<file path="src/rtl/spi_frame_sched_pkg.sv">
// Shared SPI definitions: phase lane modes, segment directions, sequencer
// states and the size-code to bit-count helper.
package spi_frame_sched_pkg;

  localparam logic [1:0] PHASE_STD  = 2'b00;
  localparam logic [1:0] PHASE_DUAL = 2'b01;
  localparam logic [1:0] PHASE_QUAD = 2'b10;
  localparam logic [1:0] PHASE_NONE = 2'b11;

  localparam logic [1:0] DIR_TX    = 2'b00;
  localparam logic [1:0] DIR_RX    = 2'b01;
  localparam logic [1:0] DIR_DUMMY = 2'b10;

  typedef enum logic [2:0] {
    ST_IDLE,
    ST_CMD,
    ST_ADDR,
    ST_ALTR,
    ST_DUMMY,
    ST_DATA,
    ST_RXPUSH,
    ST_FINISH
  } state_t;

  // Size code 00/01/10/11 -> 8/16/24/32 bits.
  function automatic logic [15:0] size_bits(input logic [1:0] sz);
    case (sz)
      2'b00:   return 16'd8;
      2'b01:   return 16'd16;
      2'b10:   return 16'd24;
      default: return 16'd32;
    endcase
  endfunction

endpackage

</file>
<file path="src/rtl/spi_frame_sched.sv">
// SPI frame phase sequencer: walks CMD/ADDR/ALTR/DUMMY/DATA, issues one
// segment per phase (one per word in DATA), moves FIFO data and frames CS.
//
// state     | meaning
// ----------+--------------------------------------------------------
// IDLE      | waiting for start_i, CS inactive
// CMD       | 8-bit command segment
// ADDR      | address segment, 8..32 bits
// ALTR      | alternate-byte segment, 8..32 bits
// DUMMY     | nop SCK cycles, nothing shifted
// DATA      | one data word per segment, TX pops or RX pushes
// RXPUSH    | holding a received word until the RX FIFO has room
// FINISH    | one-cycle done pulse, CS already dropped
module spi_frame_sched
  import spi_frame_sched_pkg::*;
#(
  parameter int FIFO_DW = 32,
  parameter int TRL_W   = 16
) (
  input  logic               clk_i,
  input  logic               rst_i,
  input  logic               start_i,
  input  logic               abort_i,
  input  logic [1:0]         cmode_i,
  input  logic [1:0]         amode_i,
  input  logic [1:0]         almode_i,
  input  logic [1:0]         dmode_i,
  input  logic [1:0]         asize_i,
  input  logic [1:0]         alsize_i,
  input  logic [1:0]         dsize_i,
  input  logic [15:0]        cmd_i,
  input  logic [31:0]        addr_i,
  input  logic [31:0]        altr_i,
  input  logic [15:0]        nop_i,
  input  logic [TRL_W-1:0]   trl_i,
  input  logic               rwm_i,
  output logic               seg_valid_o,
  input  logic               seg_ready_i,
  input  logic               seg_done_i,
  output logic [FIFO_DW-1:0] seg_data_o,
  output logic [15:0]        seg_len_o,
  output logic [1:0]         seg_lane_o,
  output logic [1:0]         seg_dir_o,
  input  logic [FIFO_DW-1:0] seg_rdata_i,
  input  logic               txf_empty_i,
  output logic               txf_rd_o,
  input  logic [FIFO_DW-1:0] txf_data_i,
  input  logic               rxf_full_i,
  output logic               rxf_wr_o,
  output logic [FIFO_DW-1:0] rxf_data_o,
  output logic               cs_o,
  output logic               busy_o,
  output logic               done_o
);

  state_t             state;
  logic               issued;
  logic [TRL_W-1:0]   cnt;
  logic [FIFO_DW-1:0] rx_hold;

  // frame shadow copies
  logic [1:0]       cmode_s, amode_s, almode_s, dmode_s;
  logic [1:0]       asize_s, alsize_s, dsize_s;
  logic [7:0]       cmd_s;
  logic [31:0]      addr_s, altr_s;
  logic [15:0]      nop_s;
  logic [TRL_W-1:0] trl_s;
  logic             rwm_s;

  // configuration as seen this cycle: live inputs while idle, shadows otherwise
  logic [1:0]       c_cmode, c_amode, c_almode, c_dmode;
  logic [1:0]       c_asize, c_alsize, c_dsize;
  logic [7:0]       c_cmd;
  logic [31:0]      c_addr, c_altr;
  logic [15:0]      c_nop;
  logic [TRL_W-1:0] c_trl;
  logic             c_rwm;

  state_t             tgt;
  logic               advance;
  logic               tgt_valid;
  logic [1:0]         tgt_dir, tgt_lane;
  logic [15:0]        tgt_len;
  logic [FIFO_DW-1:0] tgt_data;

  logic unused_cmd_hi;
  assign unused_cmd_hi = ^cmd_i[15:8];

  function automatic state_t first_phase(input logic [2:0] from, input logic cmd_on,
                                         input logic addr_on, input logic altr_on,
                                         input logic dummy_on, input logic data_on);
    if (from == 3'd0 && cmd_on)   return ST_CMD;
    if (from <= 3'd1 && addr_on)  return ST_ADDR;
    if (from <= 3'd2 && altr_on)  return ST_ALTR;
    if (from <= 3'd3 && dummy_on) return ST_DUMMY;
    if (from <= 3'd4 && data_on)  return ST_DATA;
    return ST_FINISH;
  endfunction

  function automatic logic [FIFO_DW-1:0] mask_sz(input logic [FIFO_DW-1:0] d,
                                                 input logic [1:0] sz);
    logic [FIFO_DW-1:0] m;
    logic [15:0]        n;
    n = size_bits(sz);
    for (int i = 0; i < FIFO_DW; i++) m[i] = d[i] & (i < int'(n));
    return m;
  endfunction

  // select live or shadow configuration
  always_comb begin
    if (state == ST_IDLE) begin
      c_cmode = cmode_i;  c_amode = amode_i;  c_almode = almode_i; c_dmode = dmode_i;
      c_asize = asize_i;  c_alsize = alsize_i; c_dsize = dsize_i;
      c_cmd   = cmd_i[7:0]; c_addr = addr_i; c_altr = altr_i;
      c_nop   = nop_i;    c_trl = trl_i;       c_rwm = rwm_i;
    end else begin
      c_cmode = cmode_s;  c_amode = amode_s;  c_almode = almode_s; c_dmode = dmode_s;
      c_asize = asize_s;  c_alsize = alsize_s; c_dsize = dsize_s;
      c_cmd   = cmd_s;    c_addr = addr_s;     c_altr = altr_s;
      c_nop   = nop_s;    c_trl = trl_s;       c_rwm = rwm_s;
    end
  end

  // next phase to enter and whether this cycle moves there
  always_comb begin
    logic data_on;
    data_on = (c_dmode != PHASE_NONE) && (c_trl != '0);
    tgt     = ST_FINISH;
    advance = 1'b0;
    case (state)
      ST_IDLE: begin
        tgt     = first_phase(3'd0, c_cmode != PHASE_NONE, c_amode != PHASE_NONE,
                              c_almode != PHASE_NONE, c_nop != '0, data_on);
        advance = start_i;
      end
      ST_CMD, ST_ADDR, ST_ALTR, ST_DUMMY: begin
        case (state)
          ST_CMD:  tgt = first_phase(3'd1, 1'b0, c_amode != PHASE_NONE,
                                     c_almode != PHASE_NONE, c_nop != '0, data_on);
          ST_ADDR: tgt = first_phase(3'd2, 1'b0, 1'b0, c_almode != PHASE_NONE,
                                     c_nop != '0, data_on);
          ST_ALTR: tgt = first_phase(3'd3, 1'b0, 1'b0, 1'b0, c_nop != '0, data_on);
          default: tgt = first_phase(3'd4, 1'b0, 1'b0, 1'b0, 1'b0, data_on);
        endcase
        advance = issued && seg_done_i;
      end
      ST_DATA: begin
        tgt     = (cnt == TRL_W'(1)) ? ST_FINISH : ST_DATA;
        advance = issued && seg_done_i && !(c_rwm && rxf_full_i);
      end
      ST_RXPUSH: begin
        tgt     = (cnt == '0) ? ST_FINISH : ST_DATA;
        advance = !rxf_full_i;
      end
      default: begin
        tgt     = ST_FINISH;
        advance = 1'b0;
      end
    endcase
  end

  // segment descriptor for the phase about to be entered
  always_comb begin
    tgt_valid = 1'b1;
    tgt_dir   = DIR_TX;
    tgt_lane  = PHASE_STD;
    tgt_len   = 16'd8;
    tgt_data  = '0;
    case (tgt)
      ST_CMD: begin
        tgt_lane = c_cmode;
        tgt_data = FIFO_DW'(c_cmd);
      end
      ST_ADDR: begin
        tgt_lane = c_amode;
        tgt_len  = size_bits(c_asize);
        tgt_data = mask_sz(FIFO_DW'(c_addr), c_asize);
      end
      ST_ALTR: begin
        tgt_lane = c_almode;
        tgt_len  = size_bits(c_alsize);
        tgt_data = mask_sz(FIFO_DW'(c_altr), c_alsize);
      end
      ST_DUMMY: begin
        tgt_dir = DIR_DUMMY;
        tgt_len = c_nop;
      end
      ST_DATA: begin
        tgt_lane = c_dmode;
        tgt_len  = size_bits(c_dsize);
        if (c_rwm) begin
          tgt_dir = DIR_RX;
        end else begin
          tgt_valid = !txf_empty_i;
          tgt_data  = mask_sz(txf_data_i, c_dsize);
        end
      end
      default: tgt_valid = 1'b0;
    endcase
  end

  // pop happens in the handshake cycle of a DATA write segment
  assign txf_rd_o = seg_valid_o & seg_ready_i & (state == ST_DATA) & ~rwm_s & ~abort_i;

  // sequencer state and registered outputs
  always_ff @(posedge clk_i or posedge rst_i) begin
    if (rst_i) begin
      state       <= ST_IDLE;
      issued      <= 1'b0;
      cnt         <= '0;
      rx_hold     <= '0;
      cmode_s     <= '0; amode_s  <= '0; almode_s <= '0; dmode_s <= '0;
      asize_s     <= '0; alsize_s <= '0; dsize_s  <= '0;
      cmd_s       <= '0; addr_s   <= '0; altr_s   <= '0;
      nop_s       <= '0; trl_s    <= '0; rwm_s    <= 1'b0;
      seg_valid_o <= 1'b0;
      seg_data_o  <= '0;
      seg_len_o   <= '0;
      seg_lane_o  <= '0;
      seg_dir_o   <= '0;
      rxf_wr_o    <= 1'b0;
      rxf_data_o  <= '0;
      cs_o        <= 1'b0;
      busy_o      <= 1'b0;
      done_o      <= 1'b0;
    end else begin
      rxf_wr_o <= 1'b0;
      done_o   <= 1'b0;
      if (state != ST_IDLE && abort_i) begin
        state       <= ST_IDLE;
        issued      <= 1'b0;
        seg_valid_o <= 1'b0;
        cs_o        <= 1'b0;
        busy_o      <= 1'b0;
      end else begin
        case (state)
          ST_IDLE: begin
            if (start_i) begin
              cmode_s  <= cmode_i;  amode_s  <= amode_i;  almode_s <= almode_i;
              dmode_s  <= dmode_i;  asize_s  <= asize_i;  alsize_s <= alsize_i;
              dsize_s  <= dsize_i;  cmd_s    <= cmd_i[7:0];
              addr_s   <= addr_i;   altr_s   <= altr_i;
              nop_s    <= nop_i;    trl_s    <= trl_i;    rwm_s    <= rwm_i;
              cnt      <= trl_i;
              issued   <= 1'b0;
              busy_o   <= 1'b1;
            end
          end
          ST_CMD, ST_ADDR, ST_ALTR, ST_DUMMY, ST_DATA: begin
            if (!issued) begin
              if (seg_valid_o && seg_ready_i) begin
                seg_valid_o <= 1'b0;
                issued      <= 1'b1;
              end else if (state == ST_DATA && !rwm_s && !seg_valid_o) begin
                // TX FIFO was empty: offer the segment as soon as a word shows up
                seg_valid_o <= !txf_empty_i;
                seg_data_o  <= mask_sz(txf_data_i, dsize_s);
              end
            end else if (seg_done_i) begin
              issued <= 1'b0;
              if (state == ST_DATA) begin
                cnt <= cnt - TRL_W'(1);
                if (rwm_s) begin
                  if (rxf_full_i) begin
                    rx_hold <= seg_rdata_i;
                    state   <= ST_RXPUSH;
                  end else begin
                    rxf_wr_o   <= 1'b1;
                    rxf_data_o <= seg_rdata_i;
                  end
                end
              end
            end
          end
          ST_RXPUSH: begin
            if (!rxf_full_i) begin
              rxf_wr_o   <= 1'b1;
              rxf_data_o <= rx_hold;
            end
          end
          ST_FINISH: begin
            state  <= ST_IDLE;
            busy_o <= 1'b0;
          end
          default: state <= ST_IDLE;
        endcase
        if (advance) begin
          state <= tgt;
          if (tgt == ST_FINISH) begin
            done_o      <= 1'b1;
            cs_o        <= 1'b0;
            seg_valid_o <= 1'b0;
          end else begin
            cs_o        <= 1'b1;
            seg_valid_o <= tgt_valid;
            seg_dir_o   <= tgt_dir;
            seg_lane_o  <= tgt_lane;
            seg_len_o   <= tgt_len;
            seg_data_o  <= tgt_data;
          end
        end
      end
    end
  end

endmodule

</file>
<file path="config.mk">
export PLATFORM = ihp-sg13g2
export DESIGN_NAME = spi_frame_sched
export DESIGN_NICKNAME = d
export VERILOG_FILES = /design/src/rtl/spi_frame_sched_pkg.sv /design/src/rtl/spi_frame_sched.sv
export SDC_FILE = /design/constraint.sdc
export NUM_CORES = 1
export LEC_CHECK = 0
export ABC_AREA = 1
export BUFFER_PORTS_ARGS = -buffer_cell sg13g2_buf_2
export CELL_PAD_IN_SITES_DETAIL_PLACEMENT = 0
export CELL_PAD_IN_SITES_GLOBAL_PLACEMENT = 1
export CORE_AREA = 30 30 356 359
export DETAILED_ROUTE_END_ITERATION = 10
export DIE_AREA = 0 0 386 389
export GPL_ROUTABILITY_DRIVEN = 0
export PLACE_DENSITY_LB_ADDON = 0.1
export SKIP_LAST_GASP = 1
export SYNTH_ARGS = -nofsm -noshare
export SYNTH_HDL_FRONTEND = slang
export SYNTH_SLANG_ARGS = --single-unit
</file>
<file path="constraint.sdc">
create_clock -name clk_i -period 4.64 [get_ports clk_i]
set_input_delay 0.232 -clock clk_i [delete_from_list [all_inputs] [get_ports clk_i]]
set_output_delay 0.232 -clock clk_i [all_outputs]
set_load 0.03 [all_outputs]
</file>
==> results of run 1 <==
-- cells by family after synthesis --
kind of cell	after synthesis	share of synthesized area, %
muxes	32	2.210
and+or+nand+nor	783	24.29
buffers and inverters	347	10.05
DFF	260	48.48
AOI/OAI and AO/OA	429	14.98
-- registers in the layout (all words and copies together), names as in the netlist, 3 cells and up --
name / flops
addr_s: 32
altr_s: 32
rx_hold: 32
rxf_data_o: 32
seg_data_o: 32
cnt: 16
nop_s: 16
seg_len_o: 16
trl_s: 16
cmd_s: 8
state: 3
-- worst max path at each step --
stage / cells past startpoint / endpoint / from
6_report: 21 / seg_data_o[26] / state[1]
5_1_grt: 21 / seg_data_o[25] / state[1]
4_1_cts: 21 / seg_data_o[25] / state[1]
3_5_place_dp: 21 / seg_data_o[25] / state[1]
3_3_place_gp: 21 / seg_data_o[24] / state[1]
2_1_floorplan: 1 / addr_s[0] / rst_i
-- metrics by stage --
| stage | setup slack [ns] | util (%) | cell area (sq um) | std cells | hold WS [ns] |
|---|---|---|---|---|---|
| finish | 1.557 | 29.46 | 31160 | 2265 | 0.1267 |
| global route | 1.142 | 29.46 | 31160 | 2265 | 0.05901 |
| CTS | 1.401 | 29.46 | 31160 | 2265 | 0.06101 |
| detailed placement | 1.424 | 27.35 | 28930 | 2215 | 0.2810 |
| global placement | 1.503 | 27.35 | 28930 | 2215 | 0.2781 |
| floorplan | 1.978 | - | 26280 | 1851 | 0.2680 |
-- report_power, final --
part           internal, mW  switching [mW]
combinational          1.25            2.60
clock                  1.54           0.773
sequential             4.29           0.326
total                  7.08            3.70
-- layout by cell type, fill, tap and decap left out, types with 58 or more instances in the layout --
master,instances
nand2_1,411
buf_2,281
o21ai_1,268
dfrbpq_1,260
inv_1,220
buf_1,202
a21oi_1,143
nor2_1,128
nand3_1,70
nand2_2,58
-- worst min-delay path, cell delays in order --
cell and delay [ns]:
buf_2 0.06, nand2_1 0.04, o21ai_1 0.04
-- Yosys cell counts (3+ instances only) --
master    instances
nand4_1          51
a22oi_1          13
buf_2            12
buf_4             5
nor2_2           14
inv_1           221
nand3_1          70
buf_16            4
dfrbpq_1        260
nor2b_1           8
inv_2             3
nand2_1         411
buf_1            81
nor3_1           24
nor2_1          128
a21oi_1         143
o21ai_1         268
buf_8            18
nor4_1            3
mux2_1           32
nand2_2          58
a21o_1            4
nand2b_1          6
-- final cells by class --
class,instances,share of cell area [%]
timing repair buffer,484,12.93
clock inverter,1,0.03493
multi-input combinational,1244,34.97
inverter,227,4.064
clock buffer,49,7.132
sequential,260,40.87
-- layer usage --
layer   vias up  track usage (%)
Metal5        -                0
Metal4        2                0
Metal3       54            12.79
Metal2     6165            14.08
Metal1     7024                -
==> qor.txt, run 1 <==
Max-fanout violation count - 0
CTS tree - done
Die Y - 389 microns
Total CTS buffers - 42
Final setup viols - 0
Metal4 WL - 130 microns
Highest routed metal layer - Metal5
PD cells - 346.2 nW/um^2
Post-CTS setup repair buffer count - 0
Slew Limit Fails - 0
Top Ports - 289
DP HPWL - 64570 microns
Core box area - 105800 sq um
Site Rows - 86
Mapped cell area - 26270 sq um
Main synth FF type - dfrbpq_1
ANT cells - 0
Fillers - 7360
Sequential area share after synthesis - 48.48%
Tap cells - 0
Synth area leaders - dfrbpq_1 (48%), nand2_1 (11%), o21ai_1 (9.3%)
Metal3 wire length - 40680 microns
Multi-input gate area - 10900 sq um
Share of layout cells above drive strength 1 - 18.32%
CP endpoint kind - register
Metal2 wire length - 37650 microns
Reg2Reg Depth - 21
Slew headroom - 76.94%
Maximum clock path buffer count - 3
Vias in the first global route - 14500
All-layer global routing usage - 6.707%
Clock Latency Late Sink - 0.28 ns
Setup CP Type - reg2reg
Tmin final - 3.083 ns
Reg2Reg Setup Slack - 1.56 ns
Initial antenna violation count - 0
Top cell type's share of synthesized area - 48.48%
Total die area - 150200 sq um
TritonRoute pass-1 iters - 4
Final Net Count - 2458
Cell taking the most area after synthesis - dfrbpq_1
Worst path most repeated cell - nand2_2
Post-CTS Hold Buffers - 0
FMAX - 0.3244 GHz
Max-cap violation count - 0
First-pass GRT wire length - 112200 microns
Layout area overhead - 18.61%
Detailed Route Iter0 Violations - 375
Total grt overflow - 0
Yosys warns - 1
Setup TNS - 0 ns
RSZ-0062 raised after global routing - false
Hold Path Stages - 3
Antenna violation net count after detailed routing - 0
Via/cell ratio - 5.848
Post-Synthesis Cells - 1851
Number of synthesized register bits - 260
Pin count of the biggest net entering global routing - 9
Clk root buf - buf_16
Worst Skew - 0.006641 ns
CP Cell Sequence - nor2_2, nand2_2, buf_1, buf_1, nand2_2, nand2_2, nor2_1, nand2_1, nor2_2, nand3_1, nand2_1, nand2_2, nand2_2, nand3_1, nor2_2, buf_1, buf_1, nand3_1, nand3_1, nand2_1, nand2_1
Via count - 13250
Worst hold path type - in2reg
Post-synth cell types - 32
CP Launch Type - register
Worst Hold Path EP - rx_hold[15]
Register area - 12740 sq um
Hold_sp - seg_rdata_i[15]
Outcome - finished clean
Post-Synthesis Net Count - 2050
Final count of hold timing violations - 0
Delay-heaviest family, CP - simple AND/OR/NAND/NOR gates
Clock tree sinks - 260
Post-route clock period utilization - 66.44%
CTS clk-pin slew, worst paths - 0.03 ns
Post-CTS sizing - 0
Slew @ Worst Pin - 0.5782 ns
WP data arrival - 3.25 ns
Post-Route WL - 78470 microns
H-tree depth - 3
DRC errors left - 0
CP max stage cell - nand3_1
Worst Path Max Fanout - 8
Crit path buf inv count - 4
Worst EP required - 4.80 ns
Die width - 386 microns
Worst r2r src - state[1]
Avg WL per Cell - 34.64 microns
Leakage - 4782 nW
Initial Utilization - 24.84%
I/O Buffers - 280
FF-to-FF End - seg_data_o[26]
Pwr Total - 10.79 mW
Syn Area/Cell - 14.19 sq um
Max IR drop VDD - 12.23 mV
Highest cell delay on the worst timing path - 0.43 ns
Power figures use the tool's default switching activity.
==> inputs of run 2 (changes only) <==
- clock period: 4.64 -> 3.1 ns (I/O delays scaled with it)
==> run 2 against run 1 <==
- total power is 51% higher
- critical path type unchanged
- first-iteration DRC count is 25% higher
- utilization rose by 0.63 points
- critical endpoint is now seg_data_o[24]
- maximum frequency grew 15%
- clock skew increased by 0.0028 ns
- global-route usage hardly changed
- combinational power rose by 52%
==> qor.txt, run 2 (same netlist as run 1, synthesis figures left out) <==
FF-to-FF End - seg_data_o[24] (was seg_data_o[26])
Site Rows - 86 (unchanged)
Die Y - 389 microns (unchanged)
Final Net Count - 2506 (was 2458)
Leakage - 4762 nW (was 4782 nW)
WP data arrival - 2.85 ns (was 3.25 ns)
Pin count of the biggest net entering global routing - 9 (unchanged)
ANT cells - 0 (unchanged)
Outcome - finished clean (unchanged)
Total grt overflow - 0 (unchanged)
Slew headroom - 84.56% (was 76.94%)
Die width - 386 microns (unchanged)
Commonest non-fill, non-tap cell in the layout - nand2_1 (unchanged)
Worst EP required - 3.27 ns (was 4.80 ns)
PD cells - 510.1 nW/um^2 (was 346.2 nW/um^2)
Slew @ Worst Pin - 0.3871 ns (was 0.5782 ns)
CP Cell Sequence - inv_2, nand2_2, buf_1, buf_1, o21ai_1, nor2_2, nand2_1, nor2_2, nand3_1, nor2b_1, nor2b_1, nand2_2, nand2_2, nand2_2, buf_8, buf_1, buf_1, nand4_1, nand3_1, nand2_1, nand2_1 (was nor2_2, nand2_2, buf_1, buf_1, nand2_2, nand2_2, nor2_1, nand2_1, nor2_2, nand3_1, nand2_1, nand2_2, nand2_2, nand3_1, nor2_2, buf_1, buf_1, nand3_1, nand3_1, nand2_1, nand2_1)
Worst hold path type - in2reg (unchanged)
CP endpoint kind - register (unchanged)
Maximum clock path buffer count - 3 (unchanged)
Post-Route WL - 78690 microns (was 78470 microns)
Metal2 wire length - 38110 microns (was 37650 microns)
Top Ports - 289 (unchanged)
Max-fanout violation count - 0 (unchanged)
Clock tree sinks - 260 (unchanged)
Detailed Route Iter0 Violations - 470 (was 375)
I/O Buffers - 280 (unchanged)
Post-CTS sizing - 0 (unchanged)
Worst r2r src - state[0] (was state[1])
Initial antenna violation count - 0 (unchanged)
Worst Path Max Fanout - 8 (unchanged)
Layout area overhead - 21.15% (was 18.61%)
Clock Latency Late Sink - 0.29 ns (was 0.28 ns)
Metal3 wire length - 39990 microns (was 40680 microns)
RSZ-0062 raised after global routing - false (unchanged)
Initial Utilization - 24.84% (unchanged)
Via count - 13270 (was 13250)
H-tree depth - 3 (unchanged)
Total die area - 150200 sq um (unchanged)
Max IR drop VDD - 13.72 mV (was 12.23 mV)
Hold_sp - seg_rdata_i[24] (was seg_rdata_i[15])
Critical Path Start - state[0] (was state[1])
CP max stage cell - dfrbpq_1 (was nand3_1)
Vias in the first global route - 14510 (was 14500)
Max-cap violation count - 0 (unchanged)
CTS tree - done (unchanged)
CTS clk-pin slew, worst paths - 0.03 ns (about the same)
Tmin final - 2.679 ns (was 3.083 ns)
First-pass GRT wire length - 112800 microns (was 112200 microns)
DP HPWL - 64910 microns (was 64570 microns)
All-layer global routing usage - 6.746% (was 6.707%)
Util after Layout - 30.09% (was 29.46%)
Reg2Reg Setup Slack - 0.42 ns (was 1.56 ns)
FMAX - 0.3733 GHz (was 0.3244 GHz)
Setup TNS - 0 ns (unchanged)
Core box area - 105800 sq um (unchanged)
Reg2Reg Depth - 21 (unchanged)
CP Launch Type - register (unchanged)
Most frequent cells in the layout - nand2_1 (411), buf_2 (291), o21ai_1 (268) (was nand2_1 (411), buf_2 (281), o21ai_1 (268))
Clk root buf - buf_16 (unchanged)
Post-route clock period utilization - 86.41% (was 66.44%)
Avg WL per Cell - 34.02 microns (was 34.64 microns)
Via/cell ratio - 5.736 (was 5.848)
DRC errors left - 0 (unchanged)
Worst Skew - 0.009480 ns (was 0.006641 ns)
Metal4 WL - 488 microns (was 130 microns)
Highest cell delay on the worst timing path - 0.27 ns (was 0.43 ns)
Slew Limit Fails - 0 (unchanged)
Tap cells - 0 (unchanged)
Critical path destination - seg_data_o[24] (was seg_data_o[26])
Share of layout cells above drive strength 1 - 18.55% (was 18.32%)
Setup CP Type - reg2reg (unchanged)
Final count of hold timing violations - 0 (unchanged)
Total CTS buffers - 42 (unchanged)
TritonRoute pass-1 iters - 6 (was 4)
Final setup viols - 0 (unchanged)
Antenna violation net count after detailed routing - 0 (unchanged)
## run 2: worst max-delay path: cells and delay by family (launching register included)
kind | cells | cell delay [ns]
flops | 1 | 0.27
buf+inv | 6 | 0.97
compound gates | 1 | 0.09
simple gates | 14 | 1.22
## run 2: repair_timing
action | 4_1_cts | 5_1_grt
endpoints found under the hold margin | 25 | 2
setup buffers | 0 | 0
hold buffers | 25 | 2
## run 2: layout make-up
cell class / count / area, sq um
fillers: 7283 / 73960
flip-flops and latches: 260 / 12740
multi-input cells: 1244 / 10900
repair buffers: 532 / 4697
clock buffers: 49 / 2223
inverters: 227 / 1266
clock inverters: 1 / 10.89
## run 2: per-stage QoR
step           instance area (sq um)  std cells  power (mW)  hold slack, ns  worst slack (ns)
5_1_grt                        31830       2313       17.34        0.002369            0.1291
3_5_place_dp                   29160       2236       12.90          0.2805            0.4372
3_3_place_gp                   29160       2236       12.87          0.2781            0.4248
2_1_floorplan                  26280       1851       11.18          0.2544            0.5151
4_1_cts                        31800       2311       16.44      0.00006506            0.4143
6_report                       31830       2313       16.24         0.06016            0.4213
## run 2: worst min-delay path by stage
stage | to | slack [ns] | cells after the start
final | rx_hold[24] | 0.06 | 3
after global routing | nop_s[8] | 0.002 | 2
after CTS | rx_hold[25] | 0.00007 | 3
after detailed placement | altr_s[8] | 0.28 | 2
after global placement | altr_s[8] | 0.28 | 2
after floorplan | almode_s[0] | 0.25 | 2
## run 2: routing by layer
metal	GRT usage [%]	share of wire, %
Metal5	0.03624	0.14
Metal4	0.03594	0.62
Metal3	12.59	51
Metal2	14.42	48
## run 2: power by group
group	switching [mW]	internal (mW)
clock network	1.17	2.30
logic	3.90	1.95
registers	0.491	6.42
==> inputs of run 3 (changes only) <==
- CORE_AREA: 30 30 356 359 -> 30 30 276 279
- DIE_AREA: 0 0 386 389 -> 0 0 306 309
==> run 3 against run 2 <==
- register-to-register slack is essentially flat
- clock skew grew 0.0062 ns
- hold slack lost 0.033 ns
- via count is essentially flat
- combinational power shrank 2%
- cell count shrank 1.1%
- highest routed layer is now Metal4
==> qor.txt, run 3 (same netlist as run 1, synthesis figures left out) <==
Outcome - finished clean (unchanged)
H-tree depth - 3 (unchanged)
FMAX - 0.3738 GHz (was 0.3733 GHz)
Worst r2r src - state[0] (unchanged)
Die width - 306 microns (was 386 microns)
Pwr Total - 15.76 mW (was 16.24 mW)
Post-route clock period utilization - 86.30% (was 86.41%)
Max-cap violation count - 0 (unchanged)
Site Rows - 65 (was 86)
Worst hold path type - in2reg (unchanged)
Vias in the first global route - 13770 (was 14510)
Setup CP Type - reg2reg (unchanged)
TritonRoute pass-1 iters - 5 (was 6)
Worst Path Max Fanout - 8 (unchanged)
Top Ports - 289 (unchanged)
Max-fanout violation count - 0 (unchanged)
Antenna violation net count after detailed routing - 0 (unchanged)
Total grt overflow - 0 (unchanged)
Tap cells - 0 (unchanged)
Multi-input gate area - 10900 sq um (unchanged)
Setup ws final - 0.4246 ns (was 0.4213 ns)
Total die area - 94550 sq um (was 150200 sq um)
Pin count of the biggest net entering global routing - 9 (unchanged)
Initial antenna violation count - 0 (unchanged)
Final Net Count - 2480 (was 2506)
Via count - 13260 (was 13270)
Reg2Reg Depth - 22 (was 21)
DP HPWL - 54120 microns (was 64910 microns)
Detailed Route Iter0 Violations - 503 (was 470)
Avg WL per Cell - 28.96 microns (was 34.02 microns)
Hold Path Stages - 3 (unchanged)
Clk root buf - buf_8 (was buf_16)
CTS tree - done (unchanged)
Fillers - 3637 (was 7283)
PD cells - 503.1 nW/um^2 (was 510.1 nW/um^2)
ANT cells - 0 (unchanged)
Most frequent cells in the layout - nand2_1 (411), buf_2 (285), o21ai_1 (268) (was nand2_1 (411), buf_2 (291), o21ai_1 (268))
Pre-CTS worst setup slack - 0.4697 ns (was 0.4372 ns)
Clock tree sinks - 260 (unchanged)
Leakage - 1974 nW (was 4762 nW)
Post-Route WL - 66230 microns (was 78690 microns)
Setup TNS - 0 ns (unchanged)
CP Launch Type - register (unchanged)
Worst Skew - 0.01566 ns (was 0.009480 ns)
Final count of hold timing violations - 0 (unchanged)
Layout area overhead - 19.26% (was 21.15%)
Share of layout cells above drive strength 1 - 18.32% (was 18.55%)
CTS clk-pin slew, worst paths - 0.03 ns (about the same)
I/O Buffers - 280 (unchanged)
FF-to-FF End - seg_data_o[18] (was seg_data_o[24])
Reg2Reg Setup Slack - 0.42 ns (about the same)
Maximum clock path buffer count - 3 (unchanged)
Clock Latency Late Sink - 0.32 ns (was 0.29 ns)
Post-CTS Hold Buffers - 11 (was 25)
Worst EP required - 3.29 ns (was 3.27 ns)
Slew @ Worst Pin - 0.4485 ns (was 0.3871 ns)
All-layer global routing usage - 8.924% (was 6.746%)
Worst Hold Path EP - rx_hold[0] (was rx_hold[24])
Register area - 12740 sq um (unchanged)
First-pass GRT wire length - 97260 microns (was 112800 microns)
Commonest non-fill, non-tap cell in the layout - nand2_1 (unchanged)
Initial Utilization - 43.51% (was 24.84%)
CP endpoint kind - register (unchanged)
Total CTS buffers - 42 (unchanged)
DRC errors left - 0 (unchanged)
Core box area - 60380 sq um (was 105800 sq um)
Final setup viols - 0 (unchanged)
WP data arrival - 2.86 ns (was 2.85 ns)
RSZ-0062 raised after global routing - false (unchanged)
Via/cell ratio - 5.797 (was 5.736)
Post-CTS sizing - 0 (unchanged)
Max IR drop VDD - 29.56 mV (was 13.72 mV)
Die Y - 309 microns (was 389 microns)
Slew Limit Fails - 0 (unchanged)
Slew headroom - 82.11% (was 84.56%)
Post-CTS setup repair buffer count - 0 (unchanged)
Tmin final - 2.675 ns (was 2.679 ns)
Hold_sp - seg_rdata_i[0] (was seg_rdata_i[24])
[run 3: power breakdown]
group          total, mW  switching (mW)  internal (mW)
Combinational       5.71            3.81           1.90
Clock               3.15            1.07           2.08
Sequential          6.89           0.473           6.42
Total               15.8            5.36           10.4
[run 3: worst max-delay path by stage]
stage                  start        endpoint  slack [ns]
global placement    state[0]  seg_data_o[21]        0.51
floorplan              rst_i       addr_s[0]        0.52
CTS                 state[0]  seg_data_o[18]        0.46
detailed placement  state[0]  seg_data_o[20]        0.47
global route        state[0]  seg_data_o[20]        0.22
finish              state[0]  seg_data_o[18]        0.42
[run 3: final cells by class]
cell class	instances	area share [%]
Clock inverter	1	0.03474
Multi-Input combinational cell	1244	34.78
Timing Repair Buffer	506	14.03
Sequential cell	260	40.65
Clock buffer	49	6.468
Inverter	227	4.042
[run 3: critical path: stages, from the launching register on]
cell and delay [ns]:
dfrbpq_1 0.23, inv_2 0.12, nand2_2 0.18, buf_1 0.20
nand2_1 0.07, nand2_1 0.09, nor2_2 0.07, nand2_1 0.07
nor2_2 0.11, nand3_1 0.16, nor2b_1 0.08, nor2b_1 0.06
nand2_2 0.03, nand2_2 0.04, nand2_2 0.07, buf_2 0.16
buf_1 0.21, buf_2 0.15, buf_1 0.16, nand4_1 0.12
nand3_1 0.07, nand2_1 0.06, nand2_1 0.04
[run 3: through the flow]
step	util [%]	hold slack (ns)	instances	cell area [sq um]
2_1_floorplan	-	0.2544	1851	26280
3_3_place_gp	47.92	0.2785	2215	28940
3_5_place_dp	47.92	0.2811	2215	28940
4_1_cts	51.60	0.0006947	2276	31160
5_1_grt	51.89	0.0001201	2287	31330
6_report	51.89	0.02729	2287	31330
[run 3: layer usage]
layer,up-vias,routed length (microns),track usage (%)
Metal4,0,984,0.08215
Metal5,-,0,0
Metal2,6046,33500,20.55
Metal3,152,31740,15.52
Metal1,7059,-,-
